**config.mk**
```make
export PLATFORM = ihp-sg13g2
export DESIGN_NAME = pipeline_hazard_ctrl
export DESIGN_NICKNAME = d
export VERILOG_FILES = /design/src/rtl/pipeline_hazard_ctrl.sv
export SDC_FILE = /design/constraint.sdc
export NUM_CORES = 1
export LEC_CHECK = 0
export ABC_AREA = 0
export BUFFER_PORTS_ARGS = -buffer_cell sg13g2_buf_2
export CAP_MARGIN = 25
export CELL_PAD_IN_SITES_DETAIL_PLACEMENT = 0
export CELL_PAD_IN_SITES_GLOBAL_PLACEMENT = 1
export CORE_UTILIZATION = 26
export DETAILED_ROUTE_END_ITERATION = 7
export PLACE_DENSITY = 0.82
export SLEW_MARGIN = 5
export SYNTH_ARGS = -nofsm -noshare
export SYNTH_HDL_FRONTEND = slang
export SYNTH_SLANG_ARGS = --single-unit
```
**constraint.sdc**
```tcl
create_clock -name clk -period 1 [get_ports clk]
set_input_delay 0.1 -clock clk [delete_from_list [all_inputs] [get_ports clk]]
set_output_delay 0.1 -clock clk [all_outputs]
set_load 0.005 [all_outputs]
```
**src/rtl/pipeline_hazard_ctrl.sv**
```systemverilog
// Hazard controller for a 5-stage pipeline.
// It produces the EX-stage forwarding selects, the load-use stall, the taken-branch
// flush and a whole-pipe freeze while data memory is busy. A watchdog latches an
// error after a long busy stretch.
// Optional perf counters are built only when HAZARD_PERF_CNT_EN is defined.
// Without that macro, stall_cnt and flush_cnt are tied to zero.
// Handshake: there is none. Every control output is a combinational function of the
// current-cycle stage info and the registered FSM state, with zero-cycle latency.
module pipeline_hazard_ctrl #(
    parameter int REG_ADDR_W  = 5,
    parameter int ZERO_REG    = 1,
    parameter int MEM_TIMEOUT = 16,
    parameter int CNT_W       = 32
) (
    input  logic                  clk,
    input  logic                  rst,
    input  logic                  id_valid,
    input  logic                  id_uses_rs1,
    input  logic                  id_uses_rs2,
    input  logic [REG_ADDR_W-1:0] id_rs1,
    input  logic [REG_ADDR_W-1:0] id_rs2,
    input  logic                  ex_valid,
    input  logic                  ex_mem_read,
    input  logic [REG_ADDR_W-1:0] ex_rd,
    input  logic [REG_ADDR_W-1:0] ex_rs1,
    input  logic [REG_ADDR_W-1:0] ex_rs2,
    input  logic                  mem_valid,
    input  logic                  mem_reg_write,
    input  logic [REG_ADDR_W-1:0] mem_rd,
    input  logic                  wb_valid,
    input  logic                  wb_reg_write,
    input  logic [REG_ADDR_W-1:0] wb_rd,
    input  logic                  branch_taken_ex,
    input  logic                  dmem_busy,
    output logic                  pc_write,
    output logic                  ifid_write,
    output logic                  idex_write,
    output logic                  exmem_write,
    output logic                  ifid_flush,
    output logic                  idex_flush,
    output logic                  idex_bubble,
    output logic                  memwb_bubble,
    output logic [1:0]            forward_a,
    output logic [1:0]            forward_b,
    output logic                  hazard_err,
    output logic [CNT_W-1:0]      stall_cnt,
    output logic [CNT_W-1:0]      flush_cnt
);

    localparam int WAIT_W = (MEM_TIMEOUT < 1) ? 1 : $clog2(MEM_TIMEOUT + 1);

    typedef enum logic [1:0] {ST_RUN = 2'd0, ST_FREEZE = 2'd1, ST_ERR = 2'd2} state_t;

    state_t            state_q, state_d;
    logic [WAIT_W-1:0] wait_cnt_q, wait_cnt_d;
    logic              load_use;

    // A producer matches a consumer register when it is valid and the addresses are equal.
    // With ZERO_REG set, x0 is never considered a match.
    function automatic logic reg_match(input logic vld, input logic [REG_ADDR_W-1:0] r,
                                       input logic [REG_ADDR_W-1:0] x);
        return vld && (x == r) && ((ZERO_REG == 0) || (r != '0));
    endfunction

    // A load in EX whose destination is read by the valid instruction in ID.
    always_comb begin
        load_use = id_valid && ex_valid && ex_mem_read &&
                   ((id_uses_rs1 && reg_match(1'b1, id_rs1, ex_rd)) ||
                    (id_uses_rs2 && reg_match(1'b1, id_rs2, ex_rd)));
    end

    // State and busy-watchdog registers.
    always_ff @(posedge clk) begin
        if (rst) begin
            state_q    <= ST_RUN;
            wait_cnt_q <= '0;
        end else begin
            state_q    <= state_d;
            wait_cnt_q <= wait_cnt_d;
        end
    end

    // Next-state logic. wait_cnt counts consecutive busy cycles and saturates instead of wrapping.
    always_comb begin
        state_d    = state_q;
        wait_cnt_d = wait_cnt_q;
        case (state_q)
            ST_RUN: begin
                if (dmem_busy) begin
                    state_d    = ST_FREEZE;
                    wait_cnt_d = WAIT_W'(1);
                end
            end
            ST_FREEZE: begin
                if (!dmem_busy) begin
                    state_d    = ST_RUN;
                    wait_cnt_d = '0;
                end else if ((MEM_TIMEOUT != 0) && (wait_cnt_q == WAIT_W'(MEM_TIMEOUT))) begin
                    state_d = ST_ERR;
                end else if (wait_cnt_q != '1) begin
                    wait_cnt_d = wait_cnt_q + WAIT_W'(1);
                end
            end
            ST_ERR:  state_d = ST_ERR;
            default: state_d = ST_RUN;
        endcase
    end

    // Output logic. Priority is ERR, then freeze, then flush, then load-use stall, then normal.
    always_comb begin
        pc_write     = 1'b0;
        ifid_write   = 1'b0;
        idex_write   = 1'b0;
        exmem_write  = 1'b0;
        ifid_flush   = 1'b0;
        idex_flush   = 1'b0;
        idex_bubble  = 1'b0;
        memwb_bubble = 1'b0;
        forward_a    = 2'b00;
        forward_b    = 2'b00;
        if (!rst && (state_q != ST_ERR)) begin
            // EX/MEM is the younger producer, so it wins over MEM/WB.
            if (mem_reg_write && reg_match(mem_valid, ex_rs1, mem_rd))      forward_a = 2'b10;
            else if (wb_reg_write && reg_match(wb_valid, ex_rs1, wb_rd))    forward_a = 2'b01;
            if (mem_reg_write && reg_match(mem_valid, ex_rs2, mem_rd))      forward_b = 2'b10;
            else if (wb_reg_write && reg_match(wb_valid, ex_rs2, wb_rd))    forward_b = 2'b01;

            if (dmem_busy) begin
                // Hold everything upstream of MEM, including any taken branch sitting in EX.
                memwb_bubble = 1'b1;
            end else if (branch_taken_ex) begin
                // The instruction in ID is wrong-path, so a load-use stall on it is irrelevant.
                pc_write    = 1'b1;
                ifid_write  = 1'b1;
                idex_write  = 1'b1;
                exmem_write = 1'b1;
                ifid_flush  = 1'b1;
                idex_flush  = 1'b1;
            end else if (load_use) begin
                idex_write  = 1'b1;
                exmem_write = 1'b1;
                idex_bubble = 1'b1;
            end else begin
                pc_write    = 1'b1;
                ifid_write  = 1'b1;
                idex_write  = 1'b1;
                exmem_write = 1'b1;
            end
        end
    end

    assign hazard_err = (state_q == ST_ERR);

`ifdef HAZARD_PERF_CNT_EN
    logic [CNT_W-1:0] stall_cnt_q, stall_cnt_d;
    logic [CNT_W-1:0] flush_cnt_q, flush_cnt_d;

    // Saturating counters for stall cycles (pc held outside ERR) and flush cycles.
    always_comb begin
        stall_cnt_d = stall_cnt_q;
        flush_cnt_d = flush_cnt_q;
        if (!pc_write && (state_q != ST_ERR) && (stall_cnt_q != '1))
            stall_cnt_d = stall_cnt_q + CNT_W'(1);
        if (ifid_flush && (flush_cnt_q != '1))
            flush_cnt_d = flush_cnt_q + CNT_W'(1);
    end

    // Counter registers.
    always_ff @(posedge clk) begin
        if (rst) begin
            stall_cnt_q <= '0;
            flush_cnt_q <= '0;
        end else begin
            stall_cnt_q <= stall_cnt_d;
            flush_cnt_q <= flush_cnt_d;
        end
    end

    assign stall_cnt = stall_cnt_q;
    assign flush_cnt = flush_cnt_q;
`else
    assign stall_cnt = '0;
    assign flush_cnt = '0;
`endif

endmodule
```
**ihp-sg13g2_excerpts/config.mk**
```make
# Some lines of ihp-sg13g2/config.mk
# The design's config.mk overrides what is set with ?=.
export DONT_USE_CELLS += \
sg13g2_lgcp_1 \
sg13g2_sighold \
sg13g2_slgcp_1 \
sg13g2_dfrbp_2
export IO_PLACER_V ?= Metal2
export IO_PLACER_H ?= Metal3
export MIN_ROUTING_LAYER    ?= Metal2
export MAX_ROUTING_LAYER    ?= Metal5
```
**ihp-sg13g2_excerpts/tech.lef**
```lef
# Some lines of ihp-sg13g2/lef/sg13g2_tech.lef
LAYER Metal2
  TYPE ROUTING ;
  DIRECTION VERTICAL ;
  PITCH 0.48 ;
  WIDTH 0.20 ;
END Metal2
LAYER Metal3
  TYPE ROUTING ;
  DIRECTION HORIZONTAL ;
  PITCH 0.42 ;
  WIDTH 0.20 ;
END Metal3
LAYER Metal4
  TYPE ROUTING ;
  DIRECTION VERTICAL ;
  PITCH 0.48 ;
  WIDTH 0.20 ;
END Metal4
LAYER Metal5
  TYPE ROUTING ;
  DIRECTION HORIZONTAL ;
  PITCH 0.42 ;
  WIDTH 0.20 ;
END Metal5
# Some lines of ihp-sg13g2/lef/sg13g2_stdcell.lef
SITE CoreSite
  CLASS CORE ;
  SIZE 0.48 BY 3.78 ;
END CoreSite
```
**ihp-sg13g2_excerpts/setRC.tcl**
```tcl
# Some lines of ihp-sg13g2/setRC.tcl
# kohm/um and pF/um, for estimates until the routed wires are extracted.
set_layer_rc -layer Metal2 -resistance 2.53519E-03 -capacitance 1.69121E-04
set_layer_rc -layer Metal3 -resistance 1.54329E-03 -capacitance 1.82832E-04
set_layer_rc -layer Metal4 -resistance 6.31424E-04 -capacitance 1.66454E-04
set_layer_rc -layer Metal5 -resistance 6.84051E-04 -capacitance 8.57431E-05
set_wire_rc -signal -resistance 2.07259E-03 -capacitance 1.73072E-04
set_wire_rc -clock -resistance 2.48603E-03 -capacitance 1.44812E-04
```
**ihp-sg13g2_excerpts/cells.lib**
```liberty
/* Excerpt of the cell library that the flow read, with its values unchanged. Cells: for some kinds
   of gate, the type with the most total area after synthesis. Some cells of the worst setup path
   after synthesis are included. Some of that path's arcs have their delay table, in full.
   Everything else is left out. */
/* ihp-sg13g2/lib/sg13g2_stdcell_typ_1p20V_25C.lib */
library (sg13g2_stdcell_typ_1p20V_25C) {
  delay_model : table_lookup;
  capacitive_load_unit (1,pf);
  leakage_power_unit : "1pW";
  time_unit : "1ns";
  voltage_unit : "1V";
  nom_temperature : 25;
  nom_voltage : 1.2;
  operating_conditions (sg13g2_stdcell_typ_1p20V_25C) {
    process : 1;
    temperature : 25;
    voltage : 1.2;
  }
  lu_table_template (TIMING_DELAY_7x7ds1) {
    variable_1 : input_net_transition;
    variable_2 : total_output_net_capacitance;
  }
  cell (sg13g2_a21oi_1) {
    area : 9.072;
    cell_leakage_power : 114.477;
    pin (Y) {
      direction : "output";
      function : "!((A1*A2)+B1)";
      max_capacitance : 0.3;
    }
    pin (A1) {
      direction : "input";
      capacitance : 0.00301392;
    }
    pin (A2) {
      direction : "input";
      capacitance : 0.00304949;
    }
    pin (B1) {
      direction : "input";
      capacitance : 0.00287829;
    }
  }
  cell (sg13g2_buf_1) {
    area : 7.2576;
    cell_leakage_power : 110.317;
    pin (X) {
      direction : "output";
      function : "A";
      max_capacitance : 0.3;
      timing () {
        related_pin : "A";
        timing_sense : positive_unate;
        timing_type : combinational;
        cell_rise (TIMING_DELAY_7x7ds1) {
          index_1 ("0.0186, 0.0966, 0.174, 0.3294, 0.6408, 1.263, 2.5074");
          index_2 ("0.001, 0.0234, 0.039, 0.0648, 0.108, 0.18, 0.3");
          values ( \
            "0.0497009, 0.115315, 0.158891, 0.230819, 0.350969, 0.551218, 0.884669", \
            "0.0829743, 0.149228, 0.192875, 0.26469, 0.385024, 0.585176, 0.91895", \
            "0.103788, 0.170779, 0.214343, 0.286279, 0.406452, 0.606907, 0.940268", \
            "0.132908, 0.202704, 0.246186, 0.317797, 0.437829, 0.63809, 0.971759", \
            "0.172056, 0.249008, 0.292117, 0.363637, 0.483223, 0.683356, 1.01661", \
            "0.224761, 0.315172, 0.358203, 0.429152, 0.5489, 0.747993, 1.08054", \
            "0.295565, 0.406667, 0.45348, 0.525325, 0.64542, 0.845755, 1.1786" \
          );
        }
      }
    }
    pin (A) {
      direction : "input";
      capacitance : 0.00226339;
    }
  }
  cell (sg13g2_dfrbpq_1) {
    area : 48.9888;
    cell_leakage_power : 510.516;
    pin (Q) {
      direction : "output";
      function : "IQ";
      max_capacitance : 0.3;
      timing () {
        related_pin : "CLK";
        timing_sense : non_unate;
        timing_type : rising_edge;
        cell_fall (TIMING_DELAY_7x7ds1) {
          index_1 ("0.0186, 0.0966, 0.174, 0.3294, 0.6408, 1.263, 2.5074");
          index_2 ("0.001, 0.0234, 0.039, 0.0648, 0.108, 0.18, 0.3");
          values ( \
            "0.154285, 0.209118, 0.243731, 0.300859, 0.396453, 0.555453, 0.820278", \
            "0.191894, 0.246853, 0.281603, 0.338701, 0.434144, 0.593605, 0.857955", \
            "0.217177, 0.272107, 0.306819, 0.363899, 0.459339, 0.618299, 0.883161", \
            "0.253708, 0.308658, 0.343414, 0.400468, 0.495945, 0.654813, 0.919667", \
            "0.304544, 0.359502, 0.394272, 0.451322, 0.546755, 0.705678, 0.97054", \
            "0.373717, 0.428682, 0.463415, 0.520528, 0.615938, 0.774976, 1.03977", \
            "0.460282, 0.51517, 0.549932, 0.607023, 0.702482, 0.861511, 1.12629" \
          );
        }
      }
    }
    pin (CLK) {
      direction : "input";
      capacitance : 0.00276968;
    }
    pin (D) {
      direction : "input";
      capacitance : 0.00141962;
    }
    pin (RESET_B) {
      direction : "input";
      capacitance : 0.00508666;
    }
    ff (IQ,IQN) {
      clear : "RESET_B'";
      clocked_on : "CLK";
      next_state : "D";
    }
  }
  cell (sg13g2_nand3_1) {
    area : 9.072;
    cell_leakage_power : 87.1848;
    pin (Y) {
      direction : "output";
      function : "!(A*B*C)";
      max_capacitance : 0.3;
    }
    pin (A) {
      direction : "input";
      capacitance : 0.00287977;
    }
    pin (B) {
      direction : "input";
      capacitance : 0.00300949;
    }
    pin (C) {
      direction : "input";
      capacitance : 0.00297917;
    }
  }
  cell (sg13g2_nor2b_2) {
    area : 12.7008;
    pin (Y) {
      direction : "output";
      function : "!(A+!B_N)";
      max_capacitance : 0.6;
      timing () {
        related_pin : "B_N";
        timing_sense : positive_unate;
        timing_type : combinational;
        cell_fall (TIMING_DELAY_7x7ds1) {
          index_1 ("0.0186, 0.0966, 0.174, 0.3294, 0.6408, 1.263, 2.5074");
          index_2 ("0.001, 0.0468, 0.078, 0.1296, 0.216, 0.36, 0.6");
          values ( \
            "0.0700496, 0.129777, 0.165906, 0.225027, 0.323606, 0.48757, 0.760409", \
            "0.10684, 0.167617, 0.203814, 0.262942, 0.361491, 0.525297, 0.798196", \
            "0.131482, 0.193655, 0.229943, 0.288948, 0.387458, 0.551188, 0.823979", \
            "0.167015, 0.232196, 0.268586, 0.327501, 0.425947, 0.58955, 0.86224", \
            "0.215332, 0.287361, 0.323522, 0.382323, 0.480558, 0.643812, 0.916196", \
            "0.274089, 0.357559, 0.395418, 0.454866, 0.552959, 0.715062, 0.986886", \
            "0.34411, 0.448151, 0.490401, 0.55192, 0.649445, 0.813403, 1.08365" \
          );
        }
      }
    }
    pin (A) {
      direction : "input";
      capacitance : 0.00567165;
    }
    pin (B_N) {
      direction : "input";
      capacitance : 0.00268047;
    }
  }
  cell (sg13g2_xnor2_1) {
    area : 14.5152;
    cell_leakage_power : 194.767;
    pin (Y) {
      direction : "output";
      function : "!(A^B)";
      max_capacitance : 0.3;
    }
    pin (A) {
      direction : "input";
      capacitance : 0.00562179;
    }
    pin (B) {
      direction : "input";
      capacitance : 0.00508831;
    }
  }
}
```
The excerpt's cells in the synthesized netlist
{"cell": "buf_1", "count": 67, "area_um2": 486.3}
{"cell": "dfrbpq_1", "count": 7, "area_um2": 342.9}
{"cell": "xnor2_1", "count": 21, "area_um2": 304.8}
{"cell": "a21oi_1", "count": 10, "area_um2": 90.7}
{"cell": "nand3_1", "count": 10, "area_um2": 90.7}
{"cell": "nor2b_2", "count": 1, "area_um2": 12.7}
{"cell": "other types (21)", "count": 70, "area_um2": 716.7}
{"cell": "total", "count": 186, "area_um2": 2044.8}

Slew, load and delay along the worst setup path after synthesis
OpenSTA, ideal clock, no wires.
{"block": "synth_path_start", "kind": "register -> output", "launch_clk_at_ns": 0.0000}
{"cell": "dfrbpq_1", "arc": "CLK -> Q", "edges": "rise -> fall", "input_slew_ns": 0.0000, "load_pF": 0.0154, "arc_delay_ns": 0.1806}
{"cell": "nor2b_2", "arc": "B_N -> Y", "edges": "fall -> fall", "input_slew_ns": 0.0559, "load_pF": 0.0163, "arc_delay_ns": 0.1078}
{"cell": "nor2_2", "arc": "B -> Y", "edges": "fall -> rise", "input_slew_ns": 0.0462, "load_pF": 0.0109, "arc_delay_ns": 0.0705}
{"cell": "nand2b_1", "arc": "B -> Y", "edges": "rise -> fall", "input_slew_ns": 0.0666, "load_pF": 0.0056, "arc_delay_ns": 0.0733}
{"cell": "inv_1", "arc": "A -> Y", "edges": "fall -> rise", "input_slew_ns": 0.0513, "load_pF": 0.0124, "arc_delay_ns": 0.0664}
{"cell": "and3_1", "arc": "A -> X", "edges": "rise -> rise", "input_slew_ns": 0.0630, "load_pF": 0.0073, "arc_delay_ns": 0.1293}
{"cell": "buf_1", "arc": "A -> X", "edges": "rise -> rise", "input_slew_ns": 0.0491, "load_pF": 0.0050, "arc_delay_ns": 0.0745}
{"block": "synth_capture", "arrival_time_ns": 0.7023, "required_ns": 0.9000, "slack_ns": 0.1977}

==> flow_summary.json <==
{
  "cts-root-buf": "buf_4",
  "power_density_mw_per_mm2": 302,
  "grt_pass1_vias": 1233,
  "overflow": 0,
  "n_antenna_cell": 0,
  "mostFrequentLayoutCell": "tielo",
  "cp.arrival_ns": 0.89,
  "detail-route-antenna-nets": 0,
  "hold_path.class": "in2reg",
  "peakVddDrop_mv": 7.24,
  "cts_buffers": 3,
  "clockBufferDepth": 2,
  "worstMarginPinSlew_ns": 0.194,
  "dr.pass1.iters": 4,
  "min_period_over_period": 0.987,
  "hpwlAfterDp_um": 5420,
  "layout_common_cells": "64 x tielo, 61 x buf_2, 21 x xnor2_1",
  "vias": 1135,
  "worst_setup_path_start_kind": "register",
  "antenna_found_initial": 0,
  "yosys_warnings": 1,
  "pre_cts_ws_ns": 0.0912,
  "synthToLayoutAreaGrowth_pct": 33.5,
  "die_h_um": 124,
  "timing.rr.start": "state_q[1]",
  "synth_area_mm2": 0.00204,
  "final_nets": 307,
  "crit_required_ns": 0.90,
  "setup_viol": 0,
  "place.gp.congestion": 0.586,
  "cp-startpoint": "state_q[1]",
  "core_mm2": 0.00768,
  "wirelength_um": 5990,
  "drive_above_1_share": 0.283,
  "leakagePower_nw": 310,
  "drc": 0,
  "cp_max_fo": 4,
  "placed_area_mm2": 0.00261,
  "ys_seq_elements": 7,
  "yosysSeqAreaShare": 0.168,
  "drv_fanout": 0,
  "synth_cell_types": 27,
  "maxSlewHeadroom": 0.922,
  "finalWorstSetupSlack_ns": 0.0130,
  "worst-setup-path-type": "reg2out",
  "fillCellCount": 551,
  "drv_slew": 0,
  "cap_violations": 0,
  "htreeDepth": 1,
  "hold_violations": 0,
  "grt_max_degree": 8,
  "path_clk_slew_ns": 0.04,
  "clock_skew_ns": 0.000659,
  "fmax_mhz": 1010,
  "vias_per_cell": 4.40,
  "synth_area_per_cell_um2": 11.0,
  "cts_sinks": 7,
  "synth_flop_cell": "dfrbpq_1",
  "grt_util_all_layers": 0.0497,
  "taps": 0,
  "stdcell_area_mm2": 0.00273,
  "wire_per_inst_um": 23.2,
  "rsz0062_at_grt": "true",
  "wl_metal2_um": 3240,
  "clock_latency_ns": 0.16,
  "io_pins": 125,
  "crit_path_end_kind": "output port",
  "die-area_mm2": 0.0153,
  "period_needed_ns": 0.987,
  "start_util": 0.266,
  "drt_iter0_drc": 47,
  "status": "finished, final reports clean",
  "cts_tree": "done",
  "wl_metal4_um": 18,
  "fp.dieW_um": 124,
  "cts_hold_buf": 0,
  "rows": 23,
  "highest-signal-layer": "Metal4",
  "grt_pass1_wl_um": 8580,
  "numPortBuffers": 60,
  "dr_wl_metal3_um": 2740,
  "syn_inst": 186,
  "hp-start": "dmem_busy"
}
Yosys cell counts (3+ instances only):
library cell  count  area, um^2
buf_1            67         486
xnor2_1          21         305
a21oi_1          10        90.7
nand3_1          10        90.7
and2_1            7        63.5
dfrbpq_1          7         343
nor3_1            7        63.5
nor4_1            7        76.2
xor2_1            7         102
nand2_1           5        36.3
nand2b_1          5        45.4
nor2_1            5        36.3
inv_1             4        21.8
and3_1            3        38.1
and4_1            3        43.5
o21ai_1           3        27.2
power by group:
group,switching (mW),total (mW),internal [mW]
logic,0.134,0.250,0.116
registers,0.00554,0.391,0.385
clock network,0.0715,0.184,0.113
critical path, stage by stage, from the launching register on:
cell and delay (ns):
dfrbpq_1 0.18, nor2b_2 0.10, nor3_2 0.11, nand3_1 0.10, nor4_2 0.12, buf_2 0.12
metal layers:
layer   vias to the layer above  global-route usage
Metal5                        -                   0
Metal4                        0                   0
Metal3                        6              0.0819
Metal2                      498               0.122
Metal1                      631                   -
cells by family after synthesis:
family                 Yosys count  synth area share
other                            2           0.00710
AO/OA/AOI/OAI                   14            0.0648
buffers and inverters           72             0.253
AND/OR/NAND/NOR                 63             0.309
XOR/XNOR                        28             0.199
flip-flops                       7             0.168
repair_timing:
item	4_1_cts	5_1_grt
setup buffers	1	4
pin swaps	1	2
resized for setup	3	3
setup endpoints to repair	6	6
sequential cells by signal, summed over array words and instances (netlist names):
signal      count
state_q         2
wait_cnt_q      5
area by class of cell:
type	instances	area, um^2	area share
clock inverters	1	5.44	0.00199
tie cells	71	515	0.189
repair buffers	67	597	0.219
multi-input cells	105	1200	0.439
inverters	4	23.6	0.00864
flip-flops and latches	7	345	0.126
clock buffers	3	43.5	0.0160
path summary, 6_finish.rpt:
check	endpoint	slack, ns	depth (start not counted)
worst max-delay path	forward_b[0]	0.01	5
worst min-delay path	wait_cnt_q[0]	0.16	3
worst max register to register	wait_cnt_q[1]	0.13	5
worst min register to register	wait_cnt_q[1]	0.34	2
metrics by stage:
stage / instances / utilization / power [mW] / setup TNS, ns / hold slack [ns]
finish: 258 / 0.355 / 0.825 / 0 / 0.164
global route: 258 / 0.355 / 0.878 / -0.220 / 0.183
CTS: 254 / 0.349 / 0.816 / 0 / 0.162
detailed placement: 249 / 0.340 / 0.624 / 0 / 0.328
global placement: 249 / 0.340 / 0.623 / 0 / 0.327
floorplan: 255 / - / 0.561 / 0 / 0.225
No activity file was read; power rests on OpenSTA's default activity.
